## src/rtl/alarm_pkg.sv

```systemverilog
// alarm_pkg: state encoding and counter widths shared by the alarm snooze sequencer.
package alarm_pkg;
  typedef enum logic [1:0] {
    IDLE    = 2'd0,
    RINGING = 2'd1,
    SNOOZE  = 2'd2,
    LOCKOUT = 2'd3
  } state_t;
  localparam int TMR_W = 6;
  localparam int SNZ_W = 3;
endpackage

```

## src/rtl/minute_timer.sv

```systemverilog
// minute_timer: loadable down counter stepped by the minute tick; flags the 1->0 step.
module minute_timer
  import alarm_pkg::*;
(
  input  logic             clk,
  input  logic             rst_n,
  input  logic             load,
  input  logic [TMR_W-1:0] load_val,
  input  logic             tick,
  output logic             expire
);
  logic [TMR_W-1:0] cnt_q, cnt_d;
  always_comb cnt_d = load ? load_val : (tick && cnt_q != '0) ? cnt_q - TMR_W'(1) : cnt_q;
  always_ff @(posedge clk or negedge rst_n) begin
    if (!rst_n) cnt_q <= '0;
    else cnt_q <= cnt_d;
  end
  assign expire = tick && cnt_q == TMR_W'(1);
endmodule

```

## src/rtl/alarm_snooze_ctrl.sv

```systemverilog
// alarm_snooze_ctrl: ring/snooze/stop/timeout sequencer between alarm comparator and speaker.
// Define ALARM_BEEP_EN to chop RING into a beep of BEEP_HALF_CYCLES-cycle half periods.
module alarm_snooze_ctrl
  import alarm_pkg::*;
#(
`ifdef ALARM_BEEP_EN
  parameter int BEEP_HALF_CYCLES  = 4,
`endif
  parameter int SNOOZE_MINS       = 9,
  parameter int RING_TIMEOUT_MINS = 10,
  parameter int MAX_SNOOZES       = 3
) (
  input  logic       CLK,
  input  logic       RESETN,
  input  logic       MIN_TICK,
  input  logic       COMPARE_IN,
  input  logic       TOGGLE_ON,
  input  logic       SNOOZE_REQ,
  input  logic       STOP_REQ,
  output logic       RING,
  output logic       SNOOZING,
  output logic [2:0] SNOOZE_CNT,
  output logic       SESSION_END
);
  state_t           state_q, state_d;
  logic             cmp_prev_q;
  logic             ring_q, ring_d, snoozing_q, snoozing_d, end_q, end_d;
  logic [SNZ_W-1:0] snz_q, snz_d;
  logic             ld, tick, expire, halt;
  logic [TMR_W-1:0] ld_val;
  assign tick = MIN_TICK && (state_q == RINGING || state_q == SNOOZE);
  assign halt = !TOGGLE_ON || STOP_REQ;
  minute_timer u_timer (
    .clk     (CLK),
    .rst_n   (RESETN),
    .load    (ld),
    .load_val(ld_val),
    .tick    (tick),
    .expire  (expire)
  );
  always_comb begin
    state_d = state_q;
    snz_d   = snz_q;
    end_d   = 1'b0;
    ld      = 1'b0;
    ld_val  = TMR_W'(RING_TIMEOUT_MINS);
    case (state_q)
      IDLE: if (TOGGLE_ON && COMPARE_IN && !cmp_prev_q) begin
        state_d = RINGING;
        ld      = 1'b1;
      end
      RINGING: if (halt) begin
        state_d = LOCKOUT;
        end_d   = 1'b1;
      end else if (SNOOZE_REQ && snz_q < SNZ_W'(MAX_SNOOZES)) begin
        state_d = SNOOZE;
        snz_d   = snz_q + SNZ_W'(1);
        ld      = 1'b1;
        ld_val  = TMR_W'(SNOOZE_MINS);
      end else if (expire) begin
        state_d = LOCKOUT;
        end_d   = 1'b1;
      end
      SNOOZE: if (halt) begin
        state_d = LOCKOUT;
        end_d   = 1'b1;
      end else if (expire) begin
        state_d = RINGING;
        ld      = 1'b1;
      end
      LOCKOUT: if (!COMPARE_IN) begin
        state_d = IDLE;
        snz_d   = '0;
      end
    endcase
  end
  assign snoozing_d = state_d == SNOOZE;
`ifdef ALARM_BEEP_EN
  logic [7:0] ph_q, ph_d;
  logic       beep_q, beep_d, entry, wrap;
  always_comb begin
    entry  = state_d == RINGING && state_q != RINGING;
    wrap   = ph_q == 8'(BEEP_HALF_CYCLES - 1);
    ph_d   = (entry || wrap) ? 8'd0 : ph_q + 8'd1;
    beep_d = entry ? 1'b1 : wrap ? !beep_q : beep_q;
  end
  always_ff @(posedge CLK or negedge RESETN) begin
    if (!RESETN) begin
      ph_q   <= '0;
      beep_q <= 1'b0;
    end else begin
      ph_q   <= ph_d;
      beep_q <= beep_d;
    end
  end
  assign ring_d = state_d == RINGING && beep_d;
`else
  assign ring_d = state_d == RINGING;
`endif
  // cmp_prev resets high so a match already in progress at reset release is not an edge
  always_ff @(posedge CLK or negedge RESETN) begin
    if (!RESETN) begin
      state_q    <= IDLE;
      cmp_prev_q <= 1'b1;
      snz_q      <= '0;
      ring_q     <= 1'b0;
      snoozing_q <= 1'b0;
      end_q      <= 1'b0;
    end else begin
      state_q    <= state_d;
      cmp_prev_q <= COMPARE_IN;
      snz_q      <= snz_d;
      ring_q     <= ring_d;
      snoozing_q <= snoozing_d;
      end_q      <= end_d;
    end
  end
  assign RING        = ring_q;
  assign SNOOZING    = snoozing_q;
  assign SNOOZE_CNT  = snz_q;
  assign SESSION_END = end_q;
endmodule
```

## config.mk

```make
export PLATFORM = ihp-sg13g2
export DESIGN_NAME = alarm_snooze_ctrl
export DESIGN_NICKNAME = d
export VERILOG_FILES = /design/src/rtl/alarm_pkg.sv /design/src/rtl/minute_timer.sv /design/src/rtl/alarm_snooze_ctrl.sv
export SDC_FILE = /design/constraint.sdc
export NUM_CORES = 1
export LEC_CHECK = 0
export ABC_AREA = 1
export ABC_CLOCK_PERIOD_IN_PS = 1700
export BUFFER_PORTS_ARGS = -buffer_cell sg13g2_buf_2
export CORE_AREA = 20 20 83 86
export DETAILED_ROUTE_END_ITERATION = 7
export DIE_AREA = 0 0 103 106
export PLACE_DENSITY_LB_ADDON = 0.08
export SLEW_MARGIN = 15
export SYNTH_ARGS = -nofsm -noshare
export SYNTH_HDL_FRONTEND = slang
export SYNTH_SLANG_ARGS = --single-unit
```

## constraint.sdc

```tcl
create_clock -name CLK -period 1.7 [get_ports CLK]
set_input_delay 0.085 -clock CLK [delete_from_list [all_inputs] [get_ports CLK]]
set_output_delay 0.085 -clock CLK [all_outputs]
set_load 0.1 [all_outputs]
```

### After elaboration in Yosys (flattened, before gate mapping)

Index checks and enable logic that the tools add are counted.

* $add $sub $neg: 2
* order comparisons: 1
* equality and inequality tests: 9
* muxes and demuxes: 27
* reductions and logical operators: 15

Operators with widths (count)
* $mux W2: 10
* $mux W6: 2
* $mux W3: 3
* $mux W1: 8
* $pmux W2 S4: 1
* $eq A2 B2 Y1 const B: 3
* $eq A6 B1 Y1 const B: 1
* $logic_and A1 B1 Y1: 6
* $pmux W3 S2: 1
* $reduce_bool A6 Y1: 1
* $sub A6 B1 Y6 const B: 1
* $eq A2 B1 Y1 const B: 2
* $ne A2 B2 Y1 const B: 2
* $reduce_and A4 Y1: 1
* $reduce_bool A2 Y1: 2
* $add A3 B1 Y3 const B: 1
* $lt A3 B2 Y1 const B: 1
* $pmux W1 S3: 1
* $logic_not A1 Y1: 2
* $logic_not A2 Y1: 1
* $logic_or A1 B1 Y1: 2
* $ne A2 B1 Y1 const B: 1
* $pmux W1 S2: 1

* register bits after elaboration: 15
* word-level logic and storage cells: 61

### Logic depth before layout (Yosys ltp)

Gate-level depths: netlist of the first run.

* depth after elaboration: 9
* depth in mapped cells: 10
* gate-level depth less buffers: 10

### Hierarchy

From an unflattened synthesis of the first run, not the netlist that was laid out.

* cells, all modules: 128
* area, all modules: 1687.4 sq um

Modules (own cells, without submodules)
* alarm_snooze_ctrl: instances 1, cells each 70, area each 945.3 sq um
* minute_timer: instances 1, cells each 58, area each 742.1 sq um

### Worst setup path before layout of the first run

No wires, ideal clock.

* path kind: register -> register
* from: reg snz_q[0] (netlist: SNOOZE_CNT[0])
* to: reg u_timer.cnt_q[5]
* setup time: 129 ps
* arrival: 1046 ps
* required time: 1571 ps
* slack: 525 ps
* cell stages (with the launch flop): 9
* buffers on the path: 0
* cell sequence: dfrbpq_1 -> nand2_1 -> nand3_1 -> inv_1 -> nand3_1 -> inv_1 -> nor2_1 -> inv_2 -> nor3_1

* cells in the longest elaborated chain, start to end: 6
* elaborated cells on any way between the ends: 7
* classes of those cells: order compare (1); mux (4); reduce/logical (2)

RTL lines
* from (decl): line alarm_snooze_ctrl.sv:28 `logic [SNZ_W-1:0] snz_q, snz_d;`
* from (signal assigned): line alarm_snooze_ctrl.sv:112 `snz_q <= snz_d;`
* $lt A3 B2 Y1 (*): line alarm_snooze_ctrl.sv:55 `end else if (SNOOZE_REQ && snz_q < SNZ_W'(MAX_SNOOZES)) begin`
* $logic_and A1 B1 Y1 (*): line alarm_snooze_ctrl.sv:55
* $mux W1 (*): line alarm_snooze_ctrl.sv:55
* $mux W1 (*): line alarm_snooze_ctrl.sv:52 `RINGING: if (halt) begin`
* $pmux W1 S3 (*): line alarm_snooze_ctrl.sv:47 `case (state_q)`
* $mux W6 or $reduce_bool A2 Y1 (tied branches)
* to (signal assigned): line minute_timer.sv:16 `else cnt_q <= cnt_d;`
* to (decl): line minute_timer.sv:12 `logic [TMR_W-1:0] cnt_q, cnt_d;`

Every way passes the cells marked *; elsewhere a longest branch is shown, timed or not.
A chain may end at the register's enable or synchronous reset.

### Worst setup path in the final report of the first run

* from: reg state_q[0]
* to: reg u_timer.cnt_q[4]

* cells in the longest elaborated chain, start to end: 8
* elaborated cells on any way between the ends: 12
* classes of those cells: eq/ne (2); mux (4); reduce/logical (6)

RTL lines
* from (decl): line alarm_snooze_ctrl.sv:25 `state_t state_q, state_d;`
* from (signal assigned): line alarm_snooze_ctrl.sv:110 `state_q <= state_d;`
* $eq A2 B1 Y1 or $eq A2 B2 Y1 (tied branches): line alarm_snooze_ctrl.sv:31, alarm_snooze_ctrl.sv:47
* $logic_or A1 B1 Y1: line alarm_snooze_ctrl.sv:31 `assign tick = MIN_TICK && (state_q == RINGING || state_q == SNOOZE);`
* $logic_and A1 B1 Y1: line alarm_snooze_ctrl.sv:31
* $logic_and A1 B1 Y1: line minute_timer.sv:18 `assign expire = tick && cnt_q == TMR_W'(1);`
* $mux W1: line alarm_snooze_ctrl.sv:67 `end else if (expire) begin`
* $mux W1: line alarm_snooze_ctrl.sv:64 `SNOOZE: if (halt) begin`
* $pmux W1 S3: line alarm_snooze_ctrl.sv:47
* $mux W6 or $reduce_bool A2 Y1 (tied branches)

Several ways; a longest one is shown, not always the timed one.

==> results of run 1 <==
## worst reg2reg max path, stage delays in order (launching register included)
cell and delay, ns:
dfrbpq_1 0.22, xor2_1 0.14, nand2_2 0.10, nand2b_2 0.17, nor2_2 0.08, nand2_2 0.07
xor2_1 0.11, nor2_2 0.05
## layer usage
metal | up-vias | routed length (µm)
Metal5 | - | 0
Metal2 | 252 | 1225
Metal3 | 2 | 1054
Metal4 | 0 | 0
Metal1 | 351 | -
## power groups by stage
| stage | combinational (mW) | sequential, mW | clock (mW) |
|---|---|---|---|
| floorplan | 0.291 | 0.879 | 0 |
| global placement | 0.560 | 0.733 | 0 |
| detailed placement | 0.549 | 0.735 | 0 |
| CTS | 0.554 | 0.728 | 0.146 |
| global route | 0.606 | 0.738 | 0.162 |
| finish | 0.547 | 0.727 | 0.137 |
## final cells by class
cell class / count / share of cell area
clock buffers: 5 / 0.02877
repair buffers: 13 / 0.07365
inverters: 15 / 0.05409
multi-input cells: 64 / 0.3740
clock inverters: 1 / 0.003452
flip-flops and latches: 15 / 0.4661
## state kept, by name (all words and copies together) (netlist names)
signal and cells:
SNOOZE_CNT 3, cmp_prev_q 1, u_timer.cnt_q 6, SESSION_END 1, RING 1, state_q 2
SNOOZING 1
## logic make-up after synthesis
group	count (synthesis)	synth area share
AOI/OAI and AO/OA	11	0.07079
xor gates and xnor gates	3	0.03089
and+or+nand+nor	50	0.3166
buffers and inverters	15	0.06049
DFF	15	0.5212
## worst paths after layout
kind                                               from                            to  slack [ns]  cells after the start
max                                state_q[0]$_DFF_PN0_  u_timer.cnt_q[4]$_DFFE_PN0P_        0.64                      7
min                                          COMPARE_IN          cmp_prev_q$_DFF_PN1_        0.03                      2
max reg2reg                        state_q[0]$_DFF_PN0_  u_timer.cnt_q[4]$_DFFE_PN0P_        0.64                      7
min reg2reg                u_timer.cnt_q[5]$_DFFE_PN0P_  u_timer.cnt_q[5]$_DFFE_PN0P_        0.28                      2
max in group asynchronous                        RESETN  u_timer.cnt_q[1]$_DFFE_PN0P_        1.24                      2
min in group asynchronous                        RESETN                RING$_DFF_PN0_        0.16                      1
## cell usage in the layout (no fill, tap or decap)
master,count
nor3_2,1
buf_1,1
inv_1,14
nor2b_1,2
a21oi_1,6
nor3_1,5
xor2_1,3
nand2b_2,1
buf_2,17
nand4_1,1
nand3_1,9
nor2_1,8
nor2_2,2
nor4_1,1
dfrbpq_1,15
o21ai_1,5
nand2_1,14
nand2_2,3
inv_2,2
nand2b_1,1
nor2b_2,2
==> run_results.csv, run 1 <==
group,metric,value,unit
clocking,cts_max_level,2,
power_and_ir_drop,switching_share,0.3653,
sta,drv_slew,0,
final_layout,nets,121,
logic_synthesis,synth_ff_type,"dfrbpq_1",
job,max_cap_viol_count,0,
logic_synthesis,ys_top_cells_by_count,"dfrbpq_1 (15), nand2_1 (14), inv_1 (13), nand3_1 (9), nor2_1 (8)",
global_routing,grt_usage,0.03478,
logic_synthesis,synth.area.top_cells,"dfrbpq_1 (52%), nand2_1 (7.2%), nand3_1 (5.8%), inv_1 (5.0%), nor2_1 (4.1%)",
routing,drtIter0Drc,14,
placement,place_inst,107,
global_routing,grt_max_degree,9,
clocking,cts_tree,"built",
die,num_rows,16,
power_and_ir_drop,power_density,895.0,nW/µm²
power_and_ir_drop,p_switching,515.5,µW
global_routing,busiest_layer,"Metal2",
logic_synthesis,synth_largest_area_cell,"dfrbpq_1",
routing,wl,2.280,mm
sta,fin_crit,1.062,ns
routing,ant_nets,0,
final_layout,n_fill_cell,256,
setup_path,critPathArrivalTime,1.12,ns
power_and_ir_drop,seq_power_share,0.515,
setup_path,endpoint_kind,"flip-flop",
placement,placed_cell_area,1526,µm²
logic_synthesis,postSynthAreaPerCell,15.00,µm²
die,io_pins,13,
final_layout,synthToLayoutAreaGrowth,11.84,%
clocking,path_clk_slew,0.05,ns
sta,worstMarginPinSlew,0.2309,ns
power_and_ir_drop,p_total,1.411,mW
final_layout,fin_util,0.4178,
die,fp.dieW,103,µm
logic_synthesis,synth_cell_types,19,
logic_synthesis,synth_seq_cells,15,
setup_path,cp.required,1.76,ns
setup_path,crit_buf_inv,0,
placement,portBuffers,12,
routing,route.detailed.drc,0,
sta,setup_viol,0,
die,die_h,106,µm
sta,max_slew_margin,0.9079,
clocking,cts_sinks,15,
sta,finalHoldViolCount,0,
global_routing,grt_pass1_vias,651,
sta,fmax,0.9416,GHz
global_routing,grt_overflow_total,0,
logic_synthesis,synth_warnings,1,
sta,whs,0.03025,ns
setup_path,crit_fanout,5,
final_layout,multiInputGateArea,589.7,µm²
logic_synthesis,synth_seq_area_share,0.5212,
placement,place_congestion,0.4907,
final_layout,layout-drive-gt1-share,0.2478,
clocking,clockRootBuffer,"buf_2",
die,coreArea,3774,µm²
placement,dpl.hpwl,1.804,mm
global_routing,grt_pass1_wl,3.909,mm
die,die-area,10920,µm²
logic_synthesis,netlist_area,1410,µm²
sta,rsz0062_at_grt,"no",
clocking,postCtsSetupBuffers,0,
setup_path,crit_family,"simple AND/OR/NAND/NOR gates",
die,start_util,0.3736,
setup_path,slowest_stage,"dfrbpq_1",
logic_synthesis,netlist.area_leader.share,0.5212,
setup_path,slowest_delay,0.22,ns
sta,min_period_over_period,0.6247,
power_and_ir_drop,ir_drop,8.516,mV
placement,pre_cts_ws,0.6425,ns
global_routing,use_metal3,0.05925,
global_routing,use_metal2,0.08322,
routing,drtPass1Iterations,4,
clocking,cts_made_buffers,5,
logic_synthesis,yosysMostFrequentCell,"dfrbpq_1",
final_layout,final_cell_area,1577,µm²
die,nWellTaps,0,
power_and_ir_drop,combPwrFrac,0.387,
global_routing,antenna_found_initial,0,
power_and_ir_drop,p_int,895.6,µW
sta,final.setup.tns,0,ns
logic_synthesis,syn_inst,94,
sta,layout_setup_ws,0.6380,ns
routing,via_count,605,
clocking,clk_latency,0.18,ns
routing,routedWlPerCell,20.18,µm
final_layout,regArea,734.8,µm²
global_routing,grt_use_metal4,0,
hold_path,hp-class,"input pin to flip-flop",
clocking,holdBufCountCts,0,
routing,vias_per_cell,5.354,
logic_synthesis,syn-num-nets,101,
clocking,cts_resized,0,
run_status,status,"complete, no violations",
final_layout,finalNonFillerCells,113,
setup_path,path_cells,"xor2_1, nand2_2, nand2b_2, nor2_2, nand2_2, xor2_1, nor2_2",
sta,fin_skew,0.007740,ns
power_and_ir_drop,p_clk_frac,0.097,
setup_path,worstSetupPathType,"flip-flop to flip-flop",
power_and_ir_drop,cellLeakagePower,139.3,nW
clocking,clock_tree.buffer_depth,2,
setup_path,start_kind,"flip-flop",
final_layout,n_antenna_cell,0,
sta,drv_fanout,0,
Note: power is estimated with default switching activity, not from simulation.
==> run 2: changes to the inputs <==
Settings changed: ABC_CLOCK_PERIOD_IN_PS 1700 to 970.
Clock period 1.7 ns to 0.97 ns, I/O delays scaled along.
==> run 2 against run 1 <==
The flow now finishes with violations (setup timing). Clock skew is 0.00060 ns higher. Register-to-register slack got worse by 0.68 ns. Combinational power rose by 140%. Via count grew 27%. Critical path type unchanged.
==> run_results.csv, run 2 (synthesis results as in run 1) <==
group,metric,value,unit
die,io_pins,13,
hold_path,hp-class,"input pin to flip-flop",
placement,placed_cell_area,1660,µm²
clocking,cts_made_buffers,5,
power_and_ir_drop,cellLeakagePower,125.2,nW
sta,drv_fanout,0,
global_routing,antenna_found_initial,0,
setup_path,worstSetupPathType,"flip-flop to flip-flop",
clocking,clock_tree.buffer_depth,2,
routing,ant_nets,0,
routing,dr_wl_metal4,70,µm
final_layout,largest_register,"u_timer.cnt_q",
routing,wl_metal2,1.589,mm
die,nWellTaps,0,
final_layout,finalNonFillerCells,143,
clocking,clockRootBuffer,"buf_2",
routing,wl_metal3,1.110,mm
sta,rsz0062_at_grt,"yes",
placement,place_inst,123,
setup_path,start_kind,"flip-flop",
power_and_ir_drop,power_density,1520,nW/µm²
sta,fin_crit,1.009,ns
global_routing,grt_usage,0.03930,
setup_path,crit_fanout,4,
clocking,path_clk_slew,0.05,ns
clocking,cts_max_level,2,
hold_path,holdPathStages,3,
die,coreArea,3774,µm²
final_layout,final_cell_area,1889,µm²
final_layout,multiInputGateArea,647.7,µm²
run_status,violations,"setup timing",
final_layout,final_common_cell,"buf_1",
setup_path,critPathArrivalTime,1.09,ns
routing,via_count,767,
die,start_util,0.3736,
setup_path,worstRegToRegCells,8,
setup_path,endpoint_kind,"flip-flop",
final_layout,layout_common_cells,"buf_1 (26), buf_2 (21), nand2_1 (11), inv_1 (10), nand3_1 (9)",
placement,pre_cts_ws,-0.01750,ns
routing,routedWlPerCell,19.37,µm
power_and_ir_drop,p_total,2.871,mW
routing,wl,2.770,mm
global_routing,grt_pass1_wl,4.449,mm
routing,vias_per_cell,5.364,
sta,drv_slew,0,
die,die_h,106,µm
placement,portBuffers,12,
routing,drtPass1Iterations,4,
clocking,cts_sinks,15,
placement,dpl.hpwl,2.015,mm
run_status,status,"complete, but fails checks",
sta,worstMarginPinSlew,0.2177,ns
power_and_ir_drop,ir_drop,9.909,mV
setup_path,critPathLaunch,"u_timer.cnt_q[2]$_DFFE_PN0P_",
global_routing,grt_pass1_vias,775,
sta,max_slew_margin,0.9132,
placement,place_congestion,0.4978,
setup_path,cp.required,1.05,ns
final_layout,synthToLayoutAreaGrowth,33.98,%
clocking,cts_tree,"built",
routing,drtIter0Drc,53,
final_layout,largest_register_ffs,6,
global_routing,grt_overflow_total,0,
final_layout,nets,149,
sta,layout_setup_ws,-0.03869,ns
sta,fmax,0.9914,GHz
hold_path,min-delay-start,"STOP_REQ",
die,die-area,10920,µm²
die,num_rows,16,
final_layout,n_antenna_cell,0,
routing,route.detailed.drc,0,
sta,setup_viol,5,
setup_path,regToRegStartpoint,"u_timer.cnt_q[2]$_DFFE_PN0P_",
sta,min_period_over_period,1.040,
global_routing,grt_max_degree,9,
final_layout,layout-drive-gt1-share,0.3916,
clocking,clk_latency,0.19,ns
final_layout,n_fill_cell,238,
final_layout,regArea,747.5,µm²
sta,finalHoldViolCount,0,
die,fp.dieW,103,µm
job,max_cap_viol_count,0,
sta,fin_skew,0.008337,ns
-- run 2: path summary, 6_finish.rpt --
check,end,slack (ns)
setup / recovery,u_timer.cnt_q[1]$_DFFE_PN0P_,-0.04
hold / removal,SESSION_END$_DFF_PN0_,0.11
setup reg to reg,u_timer.cnt_q[1]$_DFFE_PN0P_,-0.04
hold reg to reg,u_timer.cnt_q[5]$_DFFE_PN0P_,0.28
max in group asynchronous,u_timer.cnt_q[3]$_DFFE_PN0P_,0.64
min in group asynchronous,SNOOZE_CNT[2]$_DFFE_PN0P_,0.12
-- run 2: layout make-up --
| class | count | area share |
|---|---|---|
| Inverter | 15 | 0.04899 |
| Clock buffer | 7 | 0.03170 |
| Timing Repair Buffer | 41 | 0.1777 |
| Sequential cell | 15 | 0.3958 |
| Multi-Input combinational cell | 64 | 0.3429 |
| Clock inverter | 1 | 0.002882 |
-- run 2: through the flow --
step	hold WS (ns)	TNS [ns]	util
2_1_floorplan	0.1168	-0.008744	-
3_3_place_gp	0.1888	-0.03502	0.4399
3_5_place_dp	0.1923	-0.02192	0.4399
4_1_cts	0.1075	-0.04525	0.4750
5_1_grt	0.1039	-0.8952	0.5005
6_report	0.1147	-0.09725	0.5005
-- run 2: power by group --
group	switching, mW	internal (mW)	total [mW]
combinational	0.831	0.502	1.33
clock	0.151	0.128	0.279
sequential	0.0797	1.18	1.26
total	1.06	1.81	2.87
-- run 2: metal layers --
layer / GRT usage / part of all wire / up-vias
Metal5: 0 / 0 / -
Metal4: 0 / 0.025 / 0
Metal3: 0.05629 / 0.40 / 14
Metal2: 0.1090 / 0.57 / 343
Metal1: - / - / 410
-- run 2: critical path: stages, from the launching register on --
cell      delay, ns
dfrbpq_2       0.20
buf_1          0.08
nor3_2         0.11
nand3_1        0.12
nand2b_2       0.07
buf_1          0.09
nand4_1        0.13
nand2_2        0.06
nand2_2        0.04
-- run 2: repair_timing --
| action | 4_1_cts | 5_1_grt |
|---|---|---|
| setup buffers | 6 | 5 |
| endpoints found under the setup margin | 6 | 13 |
| endpoints found under the hold margin | 1 | 0 |
| hold buffers | 1 | 0 |
| resized for setup | 3 | 17 |
| pin swaps | 6 | 11 |
==> run 3: changes to the inputs <==
Settings changed: SETUP_SLACK_MARGIN set to 0.3.
==> run 3 against run 2 <==
The run still ends with setup timing unresolved. Critical path depth down 1. Worst hold slack worse by 0.097 ns. Via count down 1.6%. Power up 5.0%. Die area unchanged. Cell count up 3.5%. Global-route usage down 0.19 points. Setup slack better by 0.033 ns. Critical endpoint is now u_timer.cnt_q[4]$_DFFE_PN0P_. Highest routed layer unchanged.
==> run_results.csv, run 3 (synthesis results as in run 1) <==
group,metric,value,unit
run_status,status,"complete, but fails checks",
run_status,violations,"setup timing",
setup_path,cp.required,1.04,ns
power_and_ir_drop,power_density,1488,nW/µm²
setup_path,crit_buf_inv,0,
setup_path,r2r_end,"u_timer.cnt_q[4]$_DFFE_PN0P_",
setup_path,crit_end,"u_timer.cnt_q[4]$_DFFE_PN0P_",
routing,wl_metal3,1.186,mm
final_layout,final_common_cell,"buf_1",
routing,drtPass1Iterations,3,
clocking,cts_sinks,15,
job,max_cap_viol_count,0,
sta,worstMarginPinSlew,0.2173,ns
clocking,clockRootBuffer,"buf_2",
global_routing,grt_overflow_total,0,
final_layout,largest_register_ffs,6,
placement,dpl.hpwl,1.940,mm
sta,drv_fanout,0,
setup_path,crit_family,"simple AND/OR/NAND/NOR gates",
die,coreArea,3774,µm²
final_layout,synthToLayoutAreaGrowth,43.76,%
routing,ant_nets,0,
die,die_h,106,µm
global_routing,antenna_found_initial,0,
sta,finalHoldViolCount,0,
clocking,cts_max_level,2,
routing,routedWlPerCell,18.80,µm
setup_path,slowest_stage,"dfrbpq_2",
sta,fin_crit,0.9756,ns
placement,place_congestion,0.4848,
power_and_ir_drop,p_clk_frac,0.089,
global_routing,grt_pass1_vias,738,
clocking,path_clk_slew,0.05,ns
routing,drtIter0Drc,94,
setup_path,r2r_setup_slack,-0.006,ns
sta,fin_skew,0.002128,ns
power_and_ir_drop,cellLeakagePower,121.2,nW
die,fp.dieW,103,µm
power_and_ir_drop,combPwrFrac,0.492,
sta,layout_setup_ws,-0.005608,ns
setup_path,critPathLaunch,"state_q[1]$_DFF_PN0_",
power_and_ir_drop,switching_share,0.3593,
setup_path,critPathArrivalTime,1.04,ns
setup_path,slowest_delay,0.19,ns
power_and_ir_drop,p_total,3.015,mW
routing,vias_per_cell,5.101,
global_routing,grt_pass1_wl,4.262,mm
sta,drv_slew,0,
setup_path,regToRegStartpoint,"state_q[1]$_DFF_PN0_",
clocking,cts_tree,"built",
setup_path,crit_cells,7,
setup_path,path_cells,"xor2_1, nand2_2, nand2b_2, nor2_2, nand2_2, xor2_1, nor2_2",
routing,route.detailed.drc,0,
final_layout,n_fill_cell,227,
sta,min_period_over_period,1.006,
hold_path,hp-class,"input pin to flip-flop",
global_routing,grt_max_degree,9,
routing,wl_metal2,1.549,mm
power_and_ir_drop,ir_drop,8.783,mV
clocking,clk_latency,0.18,ns
clocking,holdBufCountCts,0,
clocking,clock_tree.buffer_depth,2,
sta,max_slew_margin,0.9133,
die,num_rows,16,
die,io_pins,13,
placement,portBuffers,12,
sta,whs,0.01765,ns
routing,wl,2.783,mm
power_and_ir_drop,p_int,1.932,mW
routing,via_count,755,
die,die-area,10920,µm²
setup_path,crit_fanout,4,
die,nWellTaps,0,
sta,rsz0062_at_grt,"yes",
setup_path,worstRegToRegCells,7,
setup_path,start_kind,"flip-flop",
routing,dr_wl_metal4,46,µm
final_layout,layout-drive-gt1-share,0.4392,
final_layout,n_antenna_cell,0,
sta,setup_viol,2,
setup_path,worstSetupPathType,"flip-flop to flip-flop",
power_and_ir_drop,seq_power_share,0.420,
placement,place_inst,122,
power_and_ir_drop,p_switching,1.083,mW
final_layout,largest_register,"u_timer.cnt_q",
final_layout,layout_common_cells,"buf_1 (29), buf_2 (19), nand3_1 (9), nand2_1 (9)",
sta,fmax,1.025,GHz
die,start_util,0.3736,
clocking,cts_made_buffers,5,
final_layout,finalNonFillerCells,148,
global_routing,grt_usage,0.03738,
final_layout,nets,154,
setup_path,endpoint_kind,"flip-flop",
run 3: routing by layer:
metal   track usage  vias to the layer above  share of wire
Metal5            0                        -              0
Metal4            0                        0          0.017
Metal3      0.05662                       10           0.43
Metal2      0.09931                      325           0.56
Metal1            -                      420              -
run 3: worst min-delay path by stage:
stage                    start                    to  depth (start not counted)
global route        COMPARE_IN  cmp_prev_q$_DFF_PN1_                          2
detailed placement  COMPARE_IN  cmp_prev_q$_DFF_PN1_                          2
floorplan           COMPARE_IN  cmp_prev_q$_DFF_PN1_                          1
CTS                 COMPARE_IN  cmp_prev_q$_DFF_PN1_                          2
global placement    COMPARE_IN  cmp_prev_q$_DFF_PN1_                          2
finish              COMPARE_IN  cmp_prev_q$_DFF_PN1_                          2
run 3: final cells by class:
type	count	area, µm²	share of cell area
timing repair buffer	46	444.5	0.2193
inverter	15	103.4	0.05103
sequential	15	747.5	0.3688
multi-input combinational	64	665.9	0.3286
clock buffer	7	59.88	0.02954
clock inverter	1	5.443	0.002686
run 3: power by group through the flow:
stage	logic [mW]	registers, mW	clock network, mW
after floorplan	0.520	1.56	0
after global placement	1.11	1.27	0
after detailed placement	1.11	1.27	0
after CTS	1.33	1.26	0.278
after global routing	1.60	1.28	0.302
final	1.48	1.27	0.267
run 3: stage by stage:
stage	instance area (µm²)	TNS (ns)	utilization	worst slack (ns)
final	2027	-0.006009	0.5370	-0.005608
after global routing	2027	-0.5548	0.5370	-0.08100
after CTS	1914	-0.002890	0.5072	-0.002444
after detailed placement	1662	-0.06568	0.4404	-0.02071
after global placement	1662	-0.03856	0.4404	-0.02432
after floorplan	1435	-0.008689	-	-0.008689
run 3: repair_timing:
action                     4_1_cts  5_1_grt
setup buffers                   15        3
setup endpoints to repair       15       17
resized for setup               18       16
pin swaps                       14       11
run 3: worst register-to-register path, delay by kind of cell, from the launching register on:
kind             cells  stage delay (ns)
XOR/XNOR             2             0.23
flip-flops           1             0.19
AND/OR/NAND/NOR      5             0.44
